`config.mk`:
```
export PLATFORM = asap7
export DESIGN_NAME = fetch_prefetch_queue
export DESIGN_NICKNAME = d
export VERILOG_FILES = /design/src/rtl/fetch_prefetch_queue.sv
export SDC_FILE = /design/constraint.sdc
export NUM_CORES = 1
export LEC_CHECK = 0
export BUFFER_PORTS_ARGS = -buffer_cell BUFx3_ASAP7_75t_R
export CORE_ASPECT_RATIO = 0.7
export CORE_UTILIZATION = 30
export CORNER = BC
export CTS_BUF_LIST = BUFx16f_ASAP7_75t_R
export DETAILED_ROUTE_END_ITERATION = 6
export PLACE_DENSITY = 0.5
export REMOVE_ABC_BUFFERS = 1
export SLEW_MARGIN = 20
export SYNTH_ARGS = -nofsm -noshare
export SYNTH_HDL_FRONTEND = slang
export SYNTH_SLANG_ARGS = --single-unit
export TNS_END_PERCENT = 30
```
`constraint.sdc`:
```
# times in ps, capacitances in fF
create_clock -name clk -period 280 [get_ports clk]
set_input_delay 14 -clock clk [delete_from_list [all_inputs] [get_ports clk]]
set_output_delay 14 -clock clk [all_outputs]
set_load 5 [all_outputs]
```
`src/rtl/fetch_prefetch_queue.sv`:
```
// Instruction prefetch unit: owns the fetch PC, issues one word fetch at a time
// over req/ack and buffers {instruction, pc} in a show-ahead FIFO for IF/ID.
module fetch_prefetch_queue #(
    parameter int          DEPTH    = 4,
    parameter logic [31:0] RESET_PC = 32'h0
) (
    input  logic                     clk,
    input  logic                     rst,
    output logic                     mem_req,
    output logic [31:0]              mem_addr,
    input  logic                     mem_ack,
    input  logic [31:0]              mem_rdata,
    input  logic                     redirect,
    input  logic [31:0]              redirect_pc,
    input  logic                     deq,
    output logic                     inst_valid,
    output logic [31:0]              inst_out,
    output logic [31:0]              inst_pc,
    output logic [31:0]              inst_pc4,
    output logic [$clog2(DEPTH):0]   count,
    output logic                     full
);

    localparam int AW = $clog2(DEPTH);
    localparam int CW = AW + 1;
    localparam logic [CW-1:0] CAP = CW'(DEPTH);

    typedef enum logic [1:0] {
        IDLE,
        WAIT,
        DROP
    } state_t;

    state_t          state;
    state_t          state_nxt;
    logic            issue;
    logic            push;
    logic            pop;
    logic [AW-1:0]   rd_ptr;
    logic [AW-1:0]   wr_ptr;
    logic [31:0]     fetch_pc;
    logic [31:0]     redirect_aligned;
    logic [31:0]     q_inst [DEPTH];
    logic [31:0]     q_pc   [DEPTH];

    assign redirect_aligned = redirect_pc & ~32'h3;

    // A dequeue on an empty queue or during a flush has no effect.
    assign pop = deq && (count != '0) && !redirect;

    // Fetch FSM next state; a redirect with a request still in flight must
    // wait in DROP for the stale ack before a new request may go out.
    always_comb begin
        state_nxt = state;
        issue     = 1'b0;
        push      = 1'b0;
        unique case (state)
            IDLE: begin
                if (!redirect && (count < CAP)) begin
                    state_nxt = WAIT;
                    issue     = 1'b1;
                end
            end
            WAIT: begin
                if (mem_ack) begin
                    state_nxt = IDLE;
                    push      = !redirect;
                end else if (redirect) begin
                    state_nxt = DROP;
                end
            end
            DROP: begin
                if (mem_ack) begin
                    state_nxt = IDLE;
                end
            end
            default: state_nxt = IDLE;
        endcase
    end

    // State register with a registered request strobe and latched address.
    always_ff @(posedge clk or posedge rst) begin
        if (rst) begin
            state    <= IDLE;
            mem_req  <= 1'b0;
            mem_addr <= '0;
        end else begin
            state   <= state_nxt;
            mem_req <= (state_nxt != IDLE);
            if (issue) begin
                mem_addr <= fetch_pc;
            end
        end
    end

    // Fetch PC follows redirects, otherwise advances on each accepted word.
    always_ff @(posedge clk or posedge rst) begin
        if (rst) begin
            fetch_pc <= RESET_PC;
        end else if (redirect) begin
            fetch_pc <= redirect_aligned;
        end else if (push) begin
            fetch_pc <= fetch_pc + 32'd4;
        end
    end

    // Queue pointers and occupancy; a redirect flushes everything.
    always_ff @(posedge clk or posedge rst) begin
        if (rst) begin
            rd_ptr <= '0;
            wr_ptr <= '0;
            count  <= '0;
        end else if (redirect) begin
            rd_ptr <= '0;
            wr_ptr <= '0;
            count  <= '0;
        end else begin
            if (push) begin
                wr_ptr <= wr_ptr + AW'(1);
            end
            if (pop) begin
                rd_ptr <= rd_ptr + AW'(1);
            end
            if (push && !pop) begin
                count <= count + CW'(1);
            end else if (pop && !push) begin
                count <= count - CW'(1);
            end
        end
    end

    // Entry storage; contents are only observable through a valid head.
    always_ff @(posedge clk) begin
        if (push) begin
            q_inst[wr_ptr] <= mem_rdata;
            q_pc[wr_ptr]   <= mem_addr;
        end
    end

    assign inst_valid = (count != '0);
    assign full       = (count == CAP);
    assign inst_out   = inst_valid ? q_inst[rd_ptr] : '0;
    assign inst_pc    = inst_valid ? q_pc[rd_ptr] : '0;
    assign inst_pc4   = inst_valid ? (q_pc[rd_ptr] + 32'd4) : '0;

endmodule

```
`asap7_excerpts/config.mk`:
```
# From asap7/config.mk (excerpt)
# The design's config.mk overrides what is set with ?=.
export DONT_USE_CELLS          = *x1p*_ASAP7* *xp*_ASAP7*
export DONT_USE_CELLS          += SDF* ICG*
export IO_PLACER_H             ?= M4
export IO_PLACER_V             ?= M5
export MIN_ROUTING_LAYER       ?= M2
export MIN_CLK_ROUTING_LAYER   ?= M4
export MAX_ROUTING_LAYER       ?= M7
```
`asap7_excerpts/tech.lef`:
```
# From asap7/lef/asap7_tech_1x_201209.lef (excerpt)
LAYER M2
  TYPE ROUTING ;
  DIRECTION HORIZONTAL ;
  WIDTH 0.018 ;
  PITCH 0.045 0.036 ;
END M2
LAYER M3
  TYPE ROUTING ;
  DIRECTION VERTICAL ;
  PITCH 0.036 ;
  WIDTH 0.018 ;
END M3
LAYER M4
  TYPE ROUTING ;
  DIRECTION HORIZONTAL ;
  PITCH 0.048 ;
  WIDTH 0.024 ;
END M4
LAYER M5
  TYPE ROUTING ;
  DIRECTION VERTICAL ;
  PITCH 0.048 ;
  WIDTH 0.024 ;
END M5
LAYER M6
  TYPE ROUTING ;
  DIRECTION HORIZONTAL ;
  PITCH 0.064 ;
  WIDTH 0.032 ;
END M6
LAYER M7
  TYPE ROUTING ;
  DIRECTION VERTICAL ;
  PITCH 0.064 ;
  WIDTH 0.032 ;
  TYPE ROUTING ;
  DIRECTION VERTICAL ;
END M7
# From asap7/lef/asap7sc7p5t_28_R_1x_220121a.lef (excerpt)
SITE asap7sc7p5t
  CLASS CORE ;
  SIZE 0.054 BY 0.270 ;
END asap7sc7p5t
```
`asap7_excerpts/setRC.tcl`:
```
# From asap7/setRC.tcl (excerpt)
# kohm/um and fF/um, for estimates until the routed wires are extracted.
set_layer_rc -layer M2 -resistance 4.62311E-02 -capacitance 1.84542E-01
set_layer_rc -layer M3 -resistance 3.63251E-02 -capacitance 1.53955E-01
set_layer_rc -layer M4 -resistance 2.03083E-02 -capacitance 1.89434E-01
set_layer_rc -layer M5 -resistance 1.93005E-02 -capacitance 1.71593E-01
set_layer_rc -layer M6 -resistance 1.18619E-02 -capacitance 1.76146E-01
set_layer_rc -layer M7 -resistance 1.25311E-02 -capacitance 1.47030E-01
set_wire_rc -signal -resistance 3.23151E-02 -capacitance 1.73323E-01
set_wire_rc -clock -resistance 5.13971E-02 -capacitance 1.44549E-01
```
`asap7_excerpts/cells.lib`:
```
/* Excerpt of the cell library that the flow read, with its values unchanged. It holds, for a
   selection of cell families, the type with the most total area after synthesis of the first run.
   Some cells of the worst setup path after synthesis of the first run are included. Some of that
   path's arcs have their delay table, with only the index points near the path's slews and loads.
   The other tables are samples, cut to their first index points. All files have the units and
   conditions of the first. Other cells, attributes and tables are omitted. */
/* asap7/lib/NLDM/asap7sc7p5t_AO_RVT_FF_nldm_211120.lib.gz */
library (asap7sc7p5t_AO_RVT_FF_nldm_211120) {
  delay_model : table_lookup;
  capacitive_load_unit (1,ff);
  leakage_power_unit : "1pW";
  time_unit : "1ps";
  voltage_unit : "1V";
  nom_temperature : 0;
  nom_voltage : 0.77;
  operating_conditions (PVT_0P77V_0C) {
    process : 1;
    temperature : 0;
    voltage : 0.77;
  }
  cell (AO21x1_ASAP7_75t_R) {
    area : 0.08748;
    leakage_power () {
      value : 82.0151;
    }
    pin (Y) {
      direction : output;
      function : "(A1 * A2) + (B)";
    }
    pin (A1) {
      direction : input;
      capacitance : 0.620008;
      rise_capacitance : 0.620008;
      fall_capacitance : 0.611597;
    }
    pin (A2) {
      direction : input;
      capacitance : 0.634173;
      rise_capacitance : 0.634173;
      fall_capacitance : 0.634001;
    }
    pin (B) {
      direction : input;
      capacitance : 0.634463;
      rise_capacitance : 0.626818;
      fall_capacitance : 0.634463;
    }
  }
}
/* asap7/lib/NLDM/asap7sc7p5t_INVBUF_RVT_FF_nldm_220122.lib.gz */
library (asap7sc7p5t_INVBUF_RVT_FF_nldm_211120) {
  lu_table_template (delay_template_7x7_x1) {
    variable_1 : input_net_transition;
    variable_2 : total_output_net_capacitance;
  }
  cell (BUFx2_ASAP7_75t_R) {
    area : 0.0729;
    pin (Y) {
      direction : output;
      function : "A";
      timing () {
        related_pin : "A";
        timing_sense : positive_unate;
        timing_type : combinational;
        cell_rise (delay_template_7x7_x1) {
          index_1 ("5, 10");
          index_2 ("2.88, 5.76");
          values ( \
            "15.1458, 19.2469", \
            "16.6819, 20.7855" \
          );
        }
      }
    }
    pin (A) {
      direction : input;
      capacitance : 0.577042;
      rise_capacitance : 0.577042;
      fall_capacitance : 0.576706;
    }
  }
}
/* asap7/lib/NLDM/asap7sc7p5t_OA_RVT_FF_nldm_211120.lib.gz */
library (asap7sc7p5t_OA_RVT_FF_nldm_211120) {
  cell (OA21x2_ASAP7_75t_R) {
    area : 0.10206;
    leakage_power () {
      value : 118.393;
    }
    pin (Y) {
      direction : output;
      function : "(A1 * B) + (A2 * B)";
    }
    pin (A1) {
      direction : input;
      capacitance : 0.618357;
      rise_capacitance : 0.61012;
      fall_capacitance : 0.618357;
    }
    pin (A2) {
      direction : input;
      capacitance : 0.64849;
      rise_capacitance : 0.64849;
      fall_capacitance : 0.648421;
    }
    pin (B) {
      direction : input;
      capacitance : 0.636321;
      rise_capacitance : 0.636321;
      fall_capacitance : 0.629252;
    }
  }
}
/* asap7/lib/NLDM/asap7sc7p5t_SIMPLE_RVT_FF_nldm_211120.lib.gz */
library (asap7sc7p5t_SIMPLE_RVT_FF_nldm_250407) {
  lu_table_template (delay_template_7x7) {
    variable_1 : input_net_transition;
    variable_2 : total_output_net_capacitance;
  }
  power_lut_template (power_template_7x7) {
    variable_1 : input_transition_time;
    variable_2 : total_output_net_capacitance;
  }
  cell (AND2x2_ASAP7_75t_R) {
    area : 0.08748;
    cell_leakage_power : 91.3895;
    leakage_power () {
      value : 91.3895;
    }
    pin (Y) {
      direction : output;
      function : "(A * B)";
    }
    pin (A) {
      direction : input;
      capacitance : 0.565527;
      rise_capacitance : 0.565527;
      fall_capacitance : 0.554236;
    }
    pin (B) {
      direction : input;
      capacitance : 0.577011;
      rise_capacitance : 0.576139;
      fall_capacitance : 0.577011;
    }
  }
  cell (AND4x1_ASAP7_75t_R) {
    area : 0.10206;
    pin (Y) {
      direction : output;
      function : "(A * B * C * D)";
      timing () {
        related_pin : "B";
        timing_sense : positive_unate;
        timing_type : combinational;
        cell_rise (delay_template_7x7) {
          index_1 ("5, 10, 20");
          index_2 ("0.72, 1.44, 2.88");
          values ( \
            "20.3351, 23.2283, 28.0631", \
            "21.2481, 24.134, 28.9659", \
            "23.2168, 26.0965, 30.9288" \
          );
        }
      }
    }
    pin (A) {
      direction : input;
      capacitance : 0.65759;
      rise_capacitance : 0.656388;
      fall_capacitance : 0.65759;
    }
    pin (B) {
      direction : input;
      capacitance : 0.613859;
      rise_capacitance : 0.613859;
      fall_capacitance : 0.603316;
    }
    pin (C) {
      direction : input;
      capacitance : 0.612111;
      rise_capacitance : 0.612111;
      fall_capacitance : 0.600632;
    }
    pin (D) {
      direction : input;
      capacitance : 0.630056;
      rise_capacitance : 0.630056;
      fall_capacitance : 0.617848;
    }
  }
  cell (NAND2x1_ASAP7_75t_R) {
    area : 0.08748;
    cell_leakage_power : 73.0228;
    leakage_power () {
      value : 73.0228;
    }
    pin (Y) {
      direction : output;
      function : "(!A) + (!B)";
      timing () {
        related_pin : "A";
        timing_sense : negative_unate;
        timing_type : combinational;
        cell_rise (delay_template_7x7) {
          index_1 ("5, 10, 20");
          index_2 ("0.72, 1.44");
          values ( \
            "7.75494, 9.7572", \
            "9.39398, 11.4082", \
            "12.2943, 14.6909" \
          );
        }
      }
      internal_power () {
        related_pin : "B";
        rise_power (power_template_7x7) {
          index_1 ("5, 10, 20");
          index_2 ("0.72, 1.44");
          values ( \
            "0.258992, 0.283162", \
            "0.236216, 0.257186", \
            "0.228164, 0.240709" \
          );
        }
      }
    }
    pin (A) {
      direction : input;
      capacitance : 1.07898;
      rise_capacitance : 1.07898;
      fall_capacitance : 1.04531;
    }
    pin (B) {
      direction : input;
      capacitance : 1.08055;
      rise_capacitance : 1.07894;
      fall_capacitance : 1.08055;
    }
  }
}
/* asap7/lib/NLDM/asap7sc7p5t_SEQ_RVT_FF_nldm_220123.lib */
library (asap7sc7p5t_SEQ_RVT_FF_nldm_220123) {
  lu_table_template (delay_template_7x7) {
    variable_1 : input_net_transition;
    variable_2 : total_output_net_capacitance;
  }
  power_lut_template (passive_power_template_7x1) {
    variable_1 : input_transition_time;
  }
  cell (DFFASRHQNx1_ASAP7_75t_R) {
    area : 0.37908;
    pin (QN) {
      direction : output;
      function : "IQN";
      timing () {
        related_pin : "CLK";
        timing_sense : non_unate;
        timing_type : rising_edge;
        cell_fall (delay_template_7x7) {
          index_1 ("5, 10");
          index_2 ("2.88, 5.76");
          values ( \
            "46.7566, 56.3899", \
            "48.2945, 57.9249" \
          );
        }
      }
    }
    pin (CLK) {
      direction : input;
      capacitance : 0.503152;
      rise_capacitance : 0.503152;
      fall_capacitance : 0.502958;
    }
    pin (D) {
      direction : input;
      capacitance : 0.623429;
      rise_capacitance : 0.623429;
      fall_capacitance : 0.620511;
    }
    pin (RESETN) {
      direction : input;
      capacitance : 0.802909;
      rise_capacitance : 0.802909;
      fall_capacitance : 0.800303;
    }
    pin (SETN) {
      direction : input;
      capacitance : 1.16446;
      rise_capacitance : 1.16211;
      fall_capacitance : 1.16446;
    }
    ff (IQN,IQNN) {
      clear : "!SETN";
      clocked_on : "CLK";
      next_state : "!D";
      preset : "!RESETN";
    }
  }
  cell (DFFHQNx1_ASAP7_75t_R) {
    area : 0.2916;
    leakage_power () {
      value : 150.698;
    }
    pin (QN) {
      direction : output;
      function : "IQN";
    }
    pin (CLK) {
      direction : input;
      capacitance : 0.52201;
      rise_capacitance : 0.517449;
      fall_capacitance : 0.52201;
      internal_power () {
        when : "(!D * !QN)";
        fall_power (passive_power_template_7x1) {
          index_1 ("5, 10");
          values ( \
            "0.729938, 0.724046" \
          );
        }
      }
    }
    pin (D) {
      direction : input;
      capacitance : 0.62135;
      rise_capacitance : 0.62135;
      fall_capacitance : 0.619256;
    }
    ff (IQN,IQNN) {
      clocked_on : "CLK";
      next_state : "!D";
    }
  }
}
```
=== Word level (Yosys, flattened, before mapping) ===
Memory sizes are Yosys's and may differ from the RTL's.
Index checks and enable logic that the tools add are counted.

* $add $sub $neg: 6
* Magnitude comparators: 1
* Equal/unequal tests: 3
* Mux-type cells: 23
* Reduce and logical (&&, ||, !) cells: 14

{| class="wikitable"
|+ Operators with widths
! cell !! number
|-
| $mux W32 || 5
|-
| $add A32 B3 Y32 const B || 2
|-
| $mux W2 || 8
|-
| $mux W3 || 3
|-
| $mux W1 || 6
|-
| $pmux W2 S3 || 1
|-
| $reduce_bool A2 Y1 || 3
|-
| $reduce_bool A3 Y1 || 2
|-
| $logic_and A1 B1 Y1 || 5
|-
| $add A2 B1 Y2 const B || 2
|-
| $add A3 B1 Y3 const B || 1
|-
| $eq A3 B3 Y1 const B || 1
|-
| $logic_not A1 Y1 || 3
|-
| $lt A3 B3 Y1 const B || 1
|-
| $sub A3 B1 Y3 const B || 1
|-
| $eq A2 B1 Y1 const B || 1
|-
| $eq A2 B2 Y1 const B || 1
|-
| $logic_not A2 Y1 || 1
|}

* Flip-flop bits (word level): 74
* Memory bits (writable): 256
* Input port bits: 69
* Output and inout bits: 134
* Logic and storage cells: 56
* Memories: 2

{| class="wikitable"
|+ Memory list
! name !! depth !! bits a word !! read ports !! clocked after Yosys merged registers in !! write ports !! line !! source
|-
| q_inst || 4 || 32 || 1 || 0 || 1 || 43 || <nowiki>logic [31:0] q_inst [DEPTH];</nowiki>
|-
| q_pc || 4 || 32 || 1 || 0 || 1 || 44 || <nowiki>logic [31:0] q_pc [DEPTH];</nowiki>
|}

=== Longest topological paths before layout ===
Gate-level depths: netlist of the first run.

* Word-level depth: 8
* Mapped depth: 10

=== Worst setup path after synthesis of the first run ===
Ideal clock, no wire load.

* Path type: register to output
* Start: reg rd_ptr[0]
* End: out inst_pc4[26]
* Arrival time: 273.5 ps
* Data required time: 266.0 ps
* Slack: -7.5 ps
* Cell stages (with the launch flop): 11
* Cell sequence: DFFASRHQNx1 -> BUFx3 -> NAND2x1 -> OA211x2 -> OA222x2 -> BUFx2 -> AND4x1 -> AND3x1 -> BUFx4f -> NAND2x1 -> OA211x2

* Longest elaborated chain between the ends: 3

{| class="wikitable"
|+ Ends and longest elaborated chain
! element !! line !! source
|-
| start, declared || 39 || <nowiki>logic [AW-1:0] rd_ptr;</nowiki>
|-
| start signal, assigned || 122 || <nowiki>rd_ptr <= rd_ptr + AW'(1);</nowiki>
|-
| $mem_v2 Z4 W32 || n/a ||
|-
| $add A32 B3 Y32 || 144 || <nowiki>assign inst_pc4 = inst_valid ? (q_pc[rd_ptr] + 32'd4) : '0;</nowiki>
|-
| $mux W32 || 144 ||
|-
| end, declared || 19 || <nowiki>output logic [31:0] inst_pc4,</nowiki>
|}

No other way between the ends.

=== Final worst setup path of the first run ===
Same ends and word-level chain as after synthesis.

=== Cells and area after synthesis of the first run, for the excerpt's cell types ===
{| class="wikitable"
|+ Cells by type
! cell !! number !! total area (um^2)
|-
| DFFHQNx1 || 248 || 72.317
|-
| DFFASRHQNx1 || 70 || 26.536
|-
| NAND2x1 || 272 || 23.795
|-
| OA21x2 || 192 || 19.596
|-
| AO21x1 || 183 || 16.009
|-
| AND2x2 || 129 || 11.285
|-
| BUFx2 || 124 || 9.040
|-
| AND4x1 || 9 || 0.919
|-
| other types (31) || 579 || 52.196
|-
| total || 1806 || 231.691
|}

=== Worst setup path after synthesis of the first run, arc by arc ===
Ideal clock, no wire load.

* Path type: register to output
* Clock arrival at the launching flip-flop: 0.0 ps

{| class="wikitable"
|+ Arcs
! cell !! pins !! transitions !! input transition (ps) !! fanout !! load (fF) !! cell delay (ps)
|-
| DFFASRHQNx1 || CLK to QN || rise to fall || 0.0 || 4 || 2.89 || 45.3
|-
| BUFx3 || A to Y || fall to fall || 26.9 || 10 || 8.42 || 25.1
|-
| NAND2x1 || A to Y || fall to rise || 17.4 || 1 || 0.44 || 10.6
|-
| OA211x2 || B to Y || rise to rise || 10.7 || 3 || 2.62 || 23.5
|-
| OA222x2 || C1 to Y || rise to rise || 13.9 || 1 || 0.58 || 24.9
|-
| BUFx2 || A to Y || rise to rise || 8.6 || 7 || 5.46 || 19.9
|-
| AND4x1 || B to Y || rise to rise || 19.1 || 3 || 2.19 || 28.4
|-
| AND3x1 || A to Y || rise to rise || 19.4 || 6 || 4.95 || 32.5
|-
| BUFx4f || A to Y || rise to rise || 33.2 || 10 || 9.99 || 24.2
|-
| NAND2x1 || A to Y || rise to fall || 18.6 || 1 || 0.43 || 6.7
|-
| OA211x2 || B to Y || fall to fall || 6.5 || 1 || 5.00 || 32.3
|}

* Arrival time: 273.5 ps
* Data required time: 266.0 ps
* Slack: -7.5 ps

==> results of run 1 <==
[layer usage]
| layer | up-vias | routed length (µm) |
|---|---|---|
| M2 | 10100 | 2870 |
| M1 | 6950 | - |
| M7 | - | 0 |
| M4 | 153 | 421 |
| M3 | 841 | 2730 |
| M6 | 0 | 1 |
| M5 | 2 | 158 |
[power by group]
group,leakage [nW],total (mW),switching (mW),internal (mW)
Sequential,44.9,2.50,0.280,2.22
Clock,7.11,1.33,0.678,0.651
Combinational,139,4.05,1.98,2.06
[state kept, by name (all words and copies together) (netlist names)]
name / cells
count: 3
fetch_pc: 30
mem_addr: 30
mem_req: 1
q_inst: 128
q_pc: 120
rd_ptr: 2
state: 2
wr_ptr: 2
[timing repair]
action,in CTS,in global routing
setup buffers,6,3
pin swaps,9,28
gates resized for setup,28,43
endpoints found under the setup margin,58,82
endpoints found under the hold margin,236,1
gates cloned,2,0
hold buffers,250,1
[cell type report]
type                    count  area [µm²]
clock inverters            13        1.20
multi-input cells        1170         116
well taps                 213        6.21
flip-flops and latches    318        98.9
tie cells                  76        3.32
inverters                 183        8.09
clock buffers              19        6.09
repair buffers            570        49.5
fillers                  3806         471
[worst register-to-register path: stages, from the launching register on]
cell	delay [ps]
DFFASRHQNx1_ASAP7_75t_R	51
OR5x1_ASAP7_75t_R	39
OR3x2_ASAP7_75t_R	30
OR3x2_ASAP7_75t_R	28
OR5x1_ASAP7_75t_R	34
BUFx3_ASAP7_75t_R	20
OR3x1_ASAP7_75t_R	22
AND3x1_ASAP7_75t_R	13
AO221x1_ASAP7_75t_R	22
BUFx2_ASAP7_75t_R	14
[logic make-up after synthesis]
family / Yosys count / share of synthesized area, %
compound gates: 559 / 25.6
simple gates: 596 / 22.9
other cells: 2 / 0.0378
buf+inv: 316 / 7.75
xor+xnor: 15 / 1.04
flops: 318 / 42.7
[layout by cell type (no fill, tap or decap), drive strengths merged, types with 4 or more instances in the layout]
cell type / count
AO32: 20
OAI21: 16
XOR2: 8
AOI211: 5
OA21: 192
NAND2: 272
INV: 196
OA222: 5
OA211: 109
AND3: 29
TIEHI: 70
DFFHQN: 248
BUF: 589
AND4: 10
AOI21: 8
AND2: 129
TIELO: 6
AO21: 183
OR2: 34
DFFASRHQN: 70
OR4: 4
NOR2: 84
XNOR2: 7
NOR3: 5
OR3: 23
AO211: 12
[final timing paths]
check | from | slack [ps] | end
max | rd_ptr[0] | -77 | inst_pc4[26]
min | mem_rdata[9] | 5 | q_inst[0][9]
max reg2reg | fetch_pc[13] | 1 | fetch_pc[28]
min reg2reg | wr_ptr[0] | 44 | wr_ptr[0]
max in group asynchronous | rst | 225 | mem_addr[25]
min in group asynchronous | rst | 9 | mem_req
[stage by stage]
stage               util, %  cell area [µm²]  std cells
floorplan                 -              225       1747
global placement       34.2              260       2268
detailed placement     34.2              260       2268
CTS                    37.8              287       2558
global route           38.1              290       2562
finish                 38.1              290       2562
==> results by stage, run 1 <==
Die:
- The die width is between 30 and 40 µm.
- The floorplan step defined a die boundary enclosing 889 µm².
- The die is 25.3 µm tall.
- The initial cell density of the core is 30.4%.
- During I/O placement, the number of pins put on the boundary was 203.
- After floorplanning, the core was sized to cover 761 µm².
- The floorplan has 85 rows.

Global route:
- The via count of the first global-routing pass is 16.6k.
- For this run, the total global-route usage over all layers was measured as under 10%.
- The M3 usage in global routing is 15.2%.
- Global routing used 1.90% of the available M4 tracks.
- The total overflow reported by the global router is 0.
- The wire length of the first global-routing pass is 9300 µm.
- Entering global routing, the biggest net connects 105 pins.
- In the global route stage, M2 resource usage came out at about 22%.
- M2 is the most crowded layer.

Synthesis:
- The commonest cells after synthesis are NAND2x1_ASAP7_75t_R, DFFHQNx1_ASAP7_75t_R, OA21x2_ASAP7_75t_R.
- The cell count after synthesis came out at between 1.5k and 2k.
- The synthesized area per cell is around 0.13 µm².
- The most frequently used flop master after synthesis is DFFHQNx1_ASAP7_75t_R.
- Counting distinct cell types in the post-synthesis netlist gives 39.
- The largest total area in the synthesized netlist belongs to DFFHQNx1_ASAP7_75t_R.
- By area the synthesized netlist is led by DFFHQNx1_ASAP7_75t_R, DFFASRHQNx1_ASAP7_75t_R, NAND2x1_ASAP7_75t_R.
- Among all cell types in the netlist, the one instantiated most often is NAND2x1_ASAP7_75t_R.
- The area share of the largest cell type after synthesis is between 30% and 40%.
- The count of state elements after synthesis is about 320.
- The post-synthesis cell area is 232 µm².
- For this run, the number of Yosys warnings is 1.
- For this run, the register share of the synthesized area comes to 42.7%.
- The share of synthesized registers carrying an async set or reset is between 20% and 30%.

Critical path:
- The number of gates on the worst path with buffers counted is 11.
- The worst setup path category is flip-flop to output pin.
- Walking the worst path, the cells encountered are BUFx6f > BUFx12f > NAND2x1 > OA211x2 > OA222x2 > AND4x1 > AND3x4 > BUFx12f > AND3x4 > OA211x2 > BUFx6f.
- The largest individual stage delay along the critical path comes from the cell DFFASRHQNx1_ASAP7_75t_R.
- The kind of cell with the highest combined delay on the critical path is simple AND/OR/NAND/NOR gates.
- The critical path required time is about 270 ps.
- The critical path contains buffers and inverters numbering 4 combined.
- STA classifies the critical path startpoint as a flip-flop.
- The stage delay of the slowest cell on the critical path is roughly 50 ps.
- In this run the worst path has a maximum fanout of 8.
- The path depth of the worst reg2reg path is 9.
- The worst path arrival time is 343 ps.
- STA classifies the critical path endpoint as an output pin.

Run status:
- The flow ran to the end, but the final reports show violations.
- The checks that failed: setup timing.

Pwr:
- For this design the ratio of total power to cell area is between 20000 and 30000 mW/mm².
- IR analysis of the VDD net gives a maximum drop of a little under 7 mV.
- For this design the static power due to leakage is 191 nW.
- Summing internal, switching and leakage power gives 7.88 mW.

STA:
- Setup total negative slack on the finished layout was measured at -3054 ps.
- The hold violation total from the final report is 0.
- The maximum achievable frequency is 2800 MHz.
- The slew at the pin closest to its max-slew limit is between 200 and 300 ps.
- The final count of pins violating max slew is 0.
- Setup violations remaining at the end of the flow were counted as 54.
- The worst hold slack after final layout is 5.33 ps.
- Measured against its own limit, the worst slew margin works out to 20.7%.
- After layout, the worst path uses 127% of the clock period.
- Setup repair after global routing could not meet its margin everywhere.
- The setup clock skew after layout is 8.17 ps.
- The minimum setup slack in the final design is -76.9 ps.
- The post-route minimum period is 357 ps.

Route:
- The first routing iteration left 300 violations.
- The average detailed-routed wire length per instance is about 2.4 µm.
- The post-route antenna net violation count is 0.
- The count of TritonRoute iterations in the first routing pass is 4.
- The routed layout has roughly 18k vias.
- For this run, design rule violations remaining after detail routing come to 0.
- Summed over all layers, the routed wires come to 6190 µm.
- The detailed-route vias per instance is 7.04.

Place:
- The worst slack at placement is -15.3 ps.
- Input and output buffers added on the ports amount to 194.
- The wire-length estimate of the detail-placed layout is 4350 µm.
- The global placement routability congestion is around 0.55.

Cells and area:
- The count of nets after finishing is approximately 2.4k.
- The number of antenna repair diodes is 0.
- The growth of design area from synthesis to finish is 25.1%.
- Cells with a size suffix above 1 make up between 40% and 50% of the layout.

Worst hold path:
- Along the worst hold path, the cell count comes to 5.
- The worst hold path belongs to the class primary input to flip-flop.

Clock network:
- TritonCTS built the clock tree.
- The deepest clock path buffer count is 3.
- The H-tree depth is 1.
- The clock transition at the registers of the reported paths is ~16 ps.
- The root buffer selected by CTS is BUFx16f_ASAP7_75t_R.
- The number of clock buffers added by TritonCTS is 19.
- CTS saw between 300 and 400 sinks.
- The source-to-sink clock delay at the later pin of the worst-skew pair is roughly 62 ps.

Run:
- The max-cap check violation count is 0.
No activity file was read; power rests on OpenSTA's default activity.
==> inputs of run 2 (changes only) <==
- CAP_MARGIN: not set -> 10
- clock period: 280 -> 320 ps (I/O delays scaled with it)
==> run 2 against run 1 <==
Against the previous run:
- the flow still finishes with violations (setup timing)
- non-clock buffer count shrank 58
- global-route usage fell by 0.14 points
- sequential power down 12%
- via count decreased by 1.9%
- register-to-register slack improved by 12 ps
==> results by stage, run 2 (same netlist as run 1, synthesis figures left out) <==
STA:
- The slew at the pin closest to its max-slew limit is between 200 and 250 ps.
- On the final layout, the worst clock skew is ~6.2 ps.
- The hold violation total from the final report is 0.
- Derived from the worst setup path, the maximum achievable clock frequency is roughly 2600 MHz.
- The total negative slack is -1580 ps.
- The post-route minimum period is approximately 380 ps.
- The number of endpoints failing setup at the final stage is 48.
- The post-route clock period utilization is 118%.
- Setup repair after global routing could not meet its margin everywhere.
- The worst slew margin relative to its limit is about 29%.
- The final count of pins violating max slew is 0.
- The minimum setup slack in the final design is -58.4 ps.

Pwr:
- The relative contribution of sequential cells to total power is 31.6%.
- The total internal power is 4.36 mW.
- The switching power is 2.57 mW.
- The power per unit of standard cell area is 24100 mW/mm².
- The share of total power consumed by net switching is 37.1%.
- In this run the static leakage power is 191 nW.
- In this run, the combinational gates consume 51.0% of the power.
- The clock network fraction of design power is 17.4%.
- The worst-case IR drop observed on VDD is 5.62 mV.

Critical path:
- The critical register-to-register path endpoint is fetch_pc[28].
- Walking the worst path, the cells encountered are BUFx6f > BUFx12f > BUFx3 > BUFx12f > BUFx3 > BUFx12f > NAND2x1 > OA211x2 > OA21x2 > BUFx3.
- The critical path launch point type is a flip-flop.
- In this run the worst path has a maximum fanout of approximately 90.
- The count of buffer and inverter cells on the critical path is 7.
- For the worst flop-to-flop path, the logic depth is 9.
- The setup path with the least slack is of type flip-flop to output pin.
- The startpoint of the worst-slack reg-to-reg timing path is fetch_pc[3].
- Data arrives at the worst endpoint at 362 ps.
- For this run, the slowest stage of the critical path takes 43 ps.
- The category of the worst setup path capture point is an output pin.
- The kind of cell with the highest combined delay along the critical path is buffers and inverters.
- The critical path required time is between 300 and 400 ps.
- The cell with the largest stage delay on the worst path is DFFASRHQNx1_ASAP7_75t_R.
- The register-to-register path setup slack is roughly 14 ps.

Clock network:
- At the later pin of the worst-skew pair, clock insertion delay measures ~62 ps.
- The root buffer cell chosen for the clock tree is BUFx16f_ASAP7_75t_R.
- The total clock buffers created by CTS is 19.
- The H-tree depth is 1.
- TritonCTS built the clock tree.
- The clock passes through at most 3 buffers.
- After clock tree synthesis, the clock-pin slew on the worst setup and hold paths is 17 ps.
- The clock net sink count is around 320.

Route:
- The count of TritonRoute iterations in the first routing pass is 4.
- In the routed layout, each cell is associated on average with a via count of around 7.1.
- Dividing the detail-routed wire length by the instance count gives around 2.4 µm.
- The detailed router placed 17.7k vias in this run.
- The total routed wirelength is 6120 µm.
- The first-iteration detailed-routing DRC count is 296.
- Once detail routing completed, the nets flagged for antenna violations numbered 0.
- The DRC violation count after routing is 0.

Global route:
- For this run the aggregate overflow at the end of global routing stands at 0.
- Entering global routing, the biggest net connects 89 pins.
- The total routing resource utilization after global routing is approximately 8.1%.
- The via count of the first global-routing pass came to 16.1k.
- The wire length of the first global-routing pass is 9060 µm.

Cells and area:
- The final layout contains ~2.3k nets.
- The top cell types in the final layout, fill and taps aside, are NAND2x1_ASAP7_75t_R, DFFHQNx1_ASAP7_75t_R, BUFx3_ASAP7_75t_R.
- The fraction of layout cells with a size suffix above 1 is a little under half.
- The largest registers in the layout are q_inst (128), q_pc (120).
- More flip-flops sit in one register than any other, and that register is q_inst.
- The repair_antennas step left the layout with diodes totalling 0.
- The register with the most flip-flops in the layout has 128 of them.
- Leaving out fill and tap cells, the most frequent cell in the layout is NAND2x1_ASAP7_75t_R.
- The fill cell total of the finished layout is 3671.
- The area growth from synthesis to layout is 23.8%.

Die:
- The area of the die is 889 µm².
- The placement row count is 85.
- The height of the chip is 25.3 µm.
- The die width is ~35 µm.
- The initial cell density of the core is 30.4%.
- The core region is 761 µm².
- In this run the count of I/O pins placed on the die edge is 203.

Place:
- Routability-driven placement finished with a final weighted congestion of 0.551.
- The number of buffers inserted by port buffering is 194.
- The wire-length estimate of the detail-placed layout is roughly 4100 µm.
- The worst slack at placement is around 9 ps.

Worst hold path:
- The endpoint of the worst hold-timing path is fetch_pc[12].
- The start point of the worst min-delay path is redirect_pc[12].
- The tightest min-delay check is of the primary input to flip-flop type.
- The worst hold path was traced through 5 stages.

Run:
- The max-cap check violation count is 0.

Run status:
- The run finished, with violations left.
- The checks that failed: setup timing.
-- run 2: cell types whose count changed in the layout (fill, tap and decap cells not counted), sizes merged --
cell,previous run,this run
BUF,589,533
INV,196,195
-- run 2: repair_timing --
item	in CTS	in global routing
setup buffers	19	9
cloned	7	2
pin swaps	21	26
endpoints found under the hold margin	236	1
hold buffers	214	1
endpoints found under the setup margin	33	49
gates resized for setup	39	46
-- run 2: worst register-to-register path, delay by kind of cell, from the launching register on --
family | cells | stage delay (ps)
DFF | 1 | 55
buffers and inverters | 2 | 35
AOI/OAI and AO/OA | 1 | 21
and+or+nand+nor | 6 | 191
-- run 2: power groups by stage --
stage,clock network (mW),registers (mW),logic [mW]
2_1_floorplan,0,2.28,2.32
3_3_place_gp,0,2.23,3.22
3_5_place_dp,0,2.23,3.23
4_1_cts,1.23,2.18,3.46
5_1_grt,1.27,2.20,3.68
6_report,1.21,2.19,3.53
-- run 2: worst max path at each step --
| stage | startpoint | endpoint | depth (start not counted) | slack, ps |
|---|---|---|---|---|
| 3_3_place_gp | rd_ptr[0] | inst_pc4[26] | 11 | 11 |
| 6_report | rd_ptr[0] | inst_out[19] | 10 | -58 |
| 3_5_place_dp | rd_ptr[0] | inst_pc4[26] | 11 | 9 |
| 2_1_floorplan | rd_ptr[0] | inst_pc4[26] | 7 | -719 |
| 5_1_grt | rd_ptr[0] | inst_pc4[26] | 12 | -55 |
| 4_1_cts | rd_ptr[0] | inst_pc4[26] | 12 | -41 |
-- run 2: per-stage QoR --
step                util (%)  cell area (µm²)  total power [mW]  std cells  hold slack [ps]
floorplan                  -              225              4.60       1747             11.6
global placement        33.6              255              5.45       2220             29.1
detailed placement      33.6              255              5.45       2220             29.3
CTS                     37.3              284              6.87       2493           0.0794
global route            37.7              287              7.16       2505             1.79
finish                  37.7              287              6.93       2505             3.86
-- run 2: routing by layer --
layer  GRT usage, %  wire [µm]
M4             1.68        457
M2             21.3       2780
M7                0          0
M5             1.21        151
M3             15.2       2740
M6                0          0
-- run 2: final cells by class --
cell class	instances	area, µm²	share of cell area, %
inverters	183	8.08	2.82
tie cells	76	3.32	1.16
repair buffers	512	45.9	16.0
flip-flops and latches	318	98.9	34.5
clock inverters	12	0.991	0.346
multi-input cells	1170	117	40.7
clock buffers	21	6.74	2.35
well taps	213	6.21	2.17
==> inputs of run 3 (changes only) <==
==> constraint.sdc (replaced) <==
# times in ps, capacitances in fF
create_clock -name clk -period 320 [get_ports clk]
set_input_delay 48 -clock clk [delete_from_list [all_inputs] [get_ports clk]]
set_output_delay 48 -clock clk [all_outputs]
set_load 5 [all_outputs]
==> run 3 against run 2 <==
Against the previous run:
- the run still ends with setup timing unresolved
- register-to-register slack improved by 12 ps
- setup slack worse by 13 ps
- sequential share of layout area rose by 1.8 points
- clock power decreased by 9%
- die area stayed put
- global-route usage is 0.22 points lower
- routed wire length shrank 2.4%
- sequential power is essentially flat
- critical path type unchanged
- largest cell class unchanged
==> results by stage, run 3 (same netlist as run 1, synthesis figures left out) <==
Place:
- The number of buffers inserted by port buffering is 194.
- The global placement routability congestion is 0.546.
- The cell total after placement is 2262.
- The wire-length estimate of the detail-placed layout is 4230 µm.
- The post-detailed-placement cell area is 260 µm².

Route:
- The count of TritonRoute iterations in the first routing pass is 4.
- The detail route stage leaves a number of antenna-violating nets equal to 0.
- The first-iteration detailed-routing DRC count is 391.
- The total routed wirelength is approximately 6000 µm.
- Dividing the detail-routed wire length by the instance count gives 2.56 µm.
- Summing over every cut layer, the via total after detailed routing is approximately 17k.
- The detailed-route vias per instance is 7.25.
- In the routed design, unresolved DRC markers number 0.

Critical path:
- The critical path launch point type is a flip-flop.
- Data on the critical path arrives at its endpoint at between 300 and 400 ps.
- The signal on the critical path passes through BUFx6f > BUFx12f > NAND2x1 > OA211x2 > OA222x2 > AND5x2 > AND4x2 > AND3x1 > NOR3x1 > BUFx3.
- In this design, the stage delay of the slowest critical-path cell is 49 ps.
- Grouping stages by cell kind, the critical path spends the most delay in simple AND/OR/NAND/NOR gates.
- The worst setup path category is flip-flop to output pin.
- The category of the worst setup path capture point is an output pin.
- The number of buffers and inverters on the critical path is 3.
- The critical path required time is 272 ps.
- The cell with the largest stage delay on the worst path is DFFASRHQNx1_ASAP7_75t_R.
- Along the worst path, the maximum fanout reaches 13.

Die:
- The initial cell density of the core is 30.4%.
- The area of the core region is 761 µm².
- The die width is around 35 µm.
- The die is 25.3 µm tall.
- In this run the core area contains 85 standard-cell rows.
- The top-level I/O count is 203.
- The die covers between 800 and 900 µm².

Worst hold path:
- The tightest min-delay check is of the primary input to flip-flop type.

Clock network:
- The CTS tree is done.
- In this run the deepest clock path goes through 3 buffers.
- The later pin in the worst-skew pair is clocked with a latency of 59 ps.
- The root buffer selected by CTS is BUFx16f_ASAP7_75t_R.
- Clock-pin slew was measured on the worst setup and hold paths at 16 ps.
- Clock tree synthesis inserted a total of 18 buffers.
- The H-tree depth is 1.
- The clock net sink count is 318.

Run status:
- The run finished, with violations left.
- The checks that failed: setup timing.

Pwr:
- The clock network is responsible for 16.3% of the overall power.
- The leakage power figure is 180 nW.
- The power per unit of standard cell area is 24900 mW/mm².
- The share of total power consumed by net switching is 37.0%.
- Per report_power, the combinational group accounts for 51.6% of the total.
- The analysis attributes to net switching a power of roughly 2.5 mW.
- The relative contribution of sequential cells to total power is 32.1%.
- Across the VDD grid, the largest voltage drop is 6.22 mV.
- The total internal power is 4.28 mW.

Cells and area:
- The largest registers in the layout are q_inst (128), q_pc (120).
- From synthesis to final layout, the design area changed by 17.7%.
- Leaving out fill and tap cells, the most frequent cells in the layout are NAND2x1_ASAP7_75t_R, BUFx3_ASAP7_75t_R, DFFHQNx1_ASAP7_75t_R.
- Leaving out fill and tap cells, the most frequent cell in the layout is NAND2x1_ASAP7_75t_R.
- The count of nets after finishing is 2177.
- The final standard cell count with taps included and fillers excluded is about 2.3k.
- The fill cell total of the finished layout is 3648.
- The register with the most flip-flops in the layout has 128 of them.
- The final design utilization is 35.8%.
- The largest register by flop count is q_inst.
- After routing the design area is 273 µm².
- In the final layout, the share of cells above drive strength 1 is 41.9%.
- The number of antenna repair diodes is 0.

Global route:
- The total overflow left after global routing is 0.
- Entering global routing, the biggest net connects just under 100 pins.
- The via count of the first global-routing pass was 15.3k.
- The first global-routing pass estimated 8810 µm of wire.
- In the global route stage, overall resource usage came out at 7.84%.

STA:
- The smallest clock period supported by the final layout is computed as 391 ps.
- The hold violation total from the final report is 0.
- The total negative slack is -2228 ps.
- Setup violations remaining at the end of the flow were counted as between 50 and 60.
- The final count of pins violating max slew is 0.
- In this run the tightest slew margin relative to its limit is 40.3%.
- The slew at the pin closest to its max-slew limit is ~190 ps.
- Between clock sinks in the finished design, the worst skew comes to 6.22 ps.
- The post-route clock period utilization is 122%.
- Across all hold checks on the routed design, the worst slack comes to 4.00 ps.
- The minimum setup slack in the final design is -71.0 ps.
- Based on the critical path, the design can be clocked at up to 2560 MHz.
- Setup repair after global routing could not meet its margin everywhere.

Run:
- Across the run, the number of max-cap violations was 0.
==> run 3: changes by cell type in the layout (fill, tap and decap cells not counted), moves of 3 or more <==
| cell | delta |
|---|---|
| BUFx2_ASAP7_75t_R | -188 |
| NAND2x2_ASAP7_75t_R | -8 |
| INVx1_ASAP7_75t_R | +6 |
| INVx5_ASAP7_75t_R | -5 |
| NAND2x1_ASAP7_75t_R | +8 |
| BUFx6f_ASAP7_75t_R | +22 |
| AND2x4_ASAP7_75t_R | +3 |
| BUFx12f_ASAP7_75t_R | -10 |
| BUFx3_ASAP7_75t_R | +9 |
| AND2x2_ASAP7_75t_R | -3 |
==> run 3: what timing repair did <==
item                                   in CTS  in global routing
endpoints found under the hold margin      74                  0
gates cloned                                3                  1
setup buffers                               7                  1
hold buffers                               27                  0
gates resized for setup                    56                 15
pin swaps                                  20                  9
setup endpoints to repair                  54                 59
==> run 3: final timing paths <==
kind | endpoint | startpoint | depth (start not counted) | slack [ps]
worst max-delay path | inst_pc4[31] | rd_ptr[0] | 10 | -71
worst min-delay path | q_inst[2][2] | mem_rdata[2] | 2 | 4
worst max register to register | fetch_pc[28] | fetch_pc[2] | 8 | 25
worst min register to register | q_pc[1][23] | q_pc[1][23] | 2 | 44
max in group asynchronous | mem_addr[29] | rst | 4 | 228
min in group asynchronous | fetch_pc[5] | rst | 3 | 16
==> run 3: through the flow <==
| stage | total power [mW] | worst slack (ps) |
|---|---|---|
| global placement | 5.57 | -14.3 |
| floorplan | 4.60 | -751 |
| CTS | 6.81 | -73.1 |
| detailed placement | 5.58 | -14.4 |
| global route | 7.02 | -82.6 |
| finish | 6.79 | -71.0 |
==> run 3: power groups by stage <==
stage | logic, mW | registers (mW) | clock network (mW)
after floorplan | 2.32 | 2.28 | 0
after global placement | 3.34 | 2.23 | 0
after detailed placement | 3.35 | 2.23 | 0
after CTS | 3.51 | 2.19 | 1.12
after global routing | 3.66 | 2.20 | 1.16
final | 3.51 | 2.18 | 1.10
==> run 3: cell type report <==
class | count | area, µm² | area share (%)
well taps | 213 | 6.21 | 2.28
inverters | 183 | 8.06 | 2.96
repair buffers | 341 | 33.1 | 12.1
clock inverters | 12 | 0.860 | 0.315
multi-input cells | 1170 | 116 | 42.6
clock buffers | 19 | 6.09 | 2.23
tie cells | 76 | 3.32 | 1.22
flip-flops and latches | 318 | 98.9 | 36.2
==> run 3: per-layer routing <==
layer  wire (µm)  up-vias  GRT usage (%)
M7             0        -              0
M6             0        0              0
M5           166        0           1.32
M4           437      161           1.93
M3          2620      767           14.6
M2          2760     9497           20.5
M1             -     6490              -
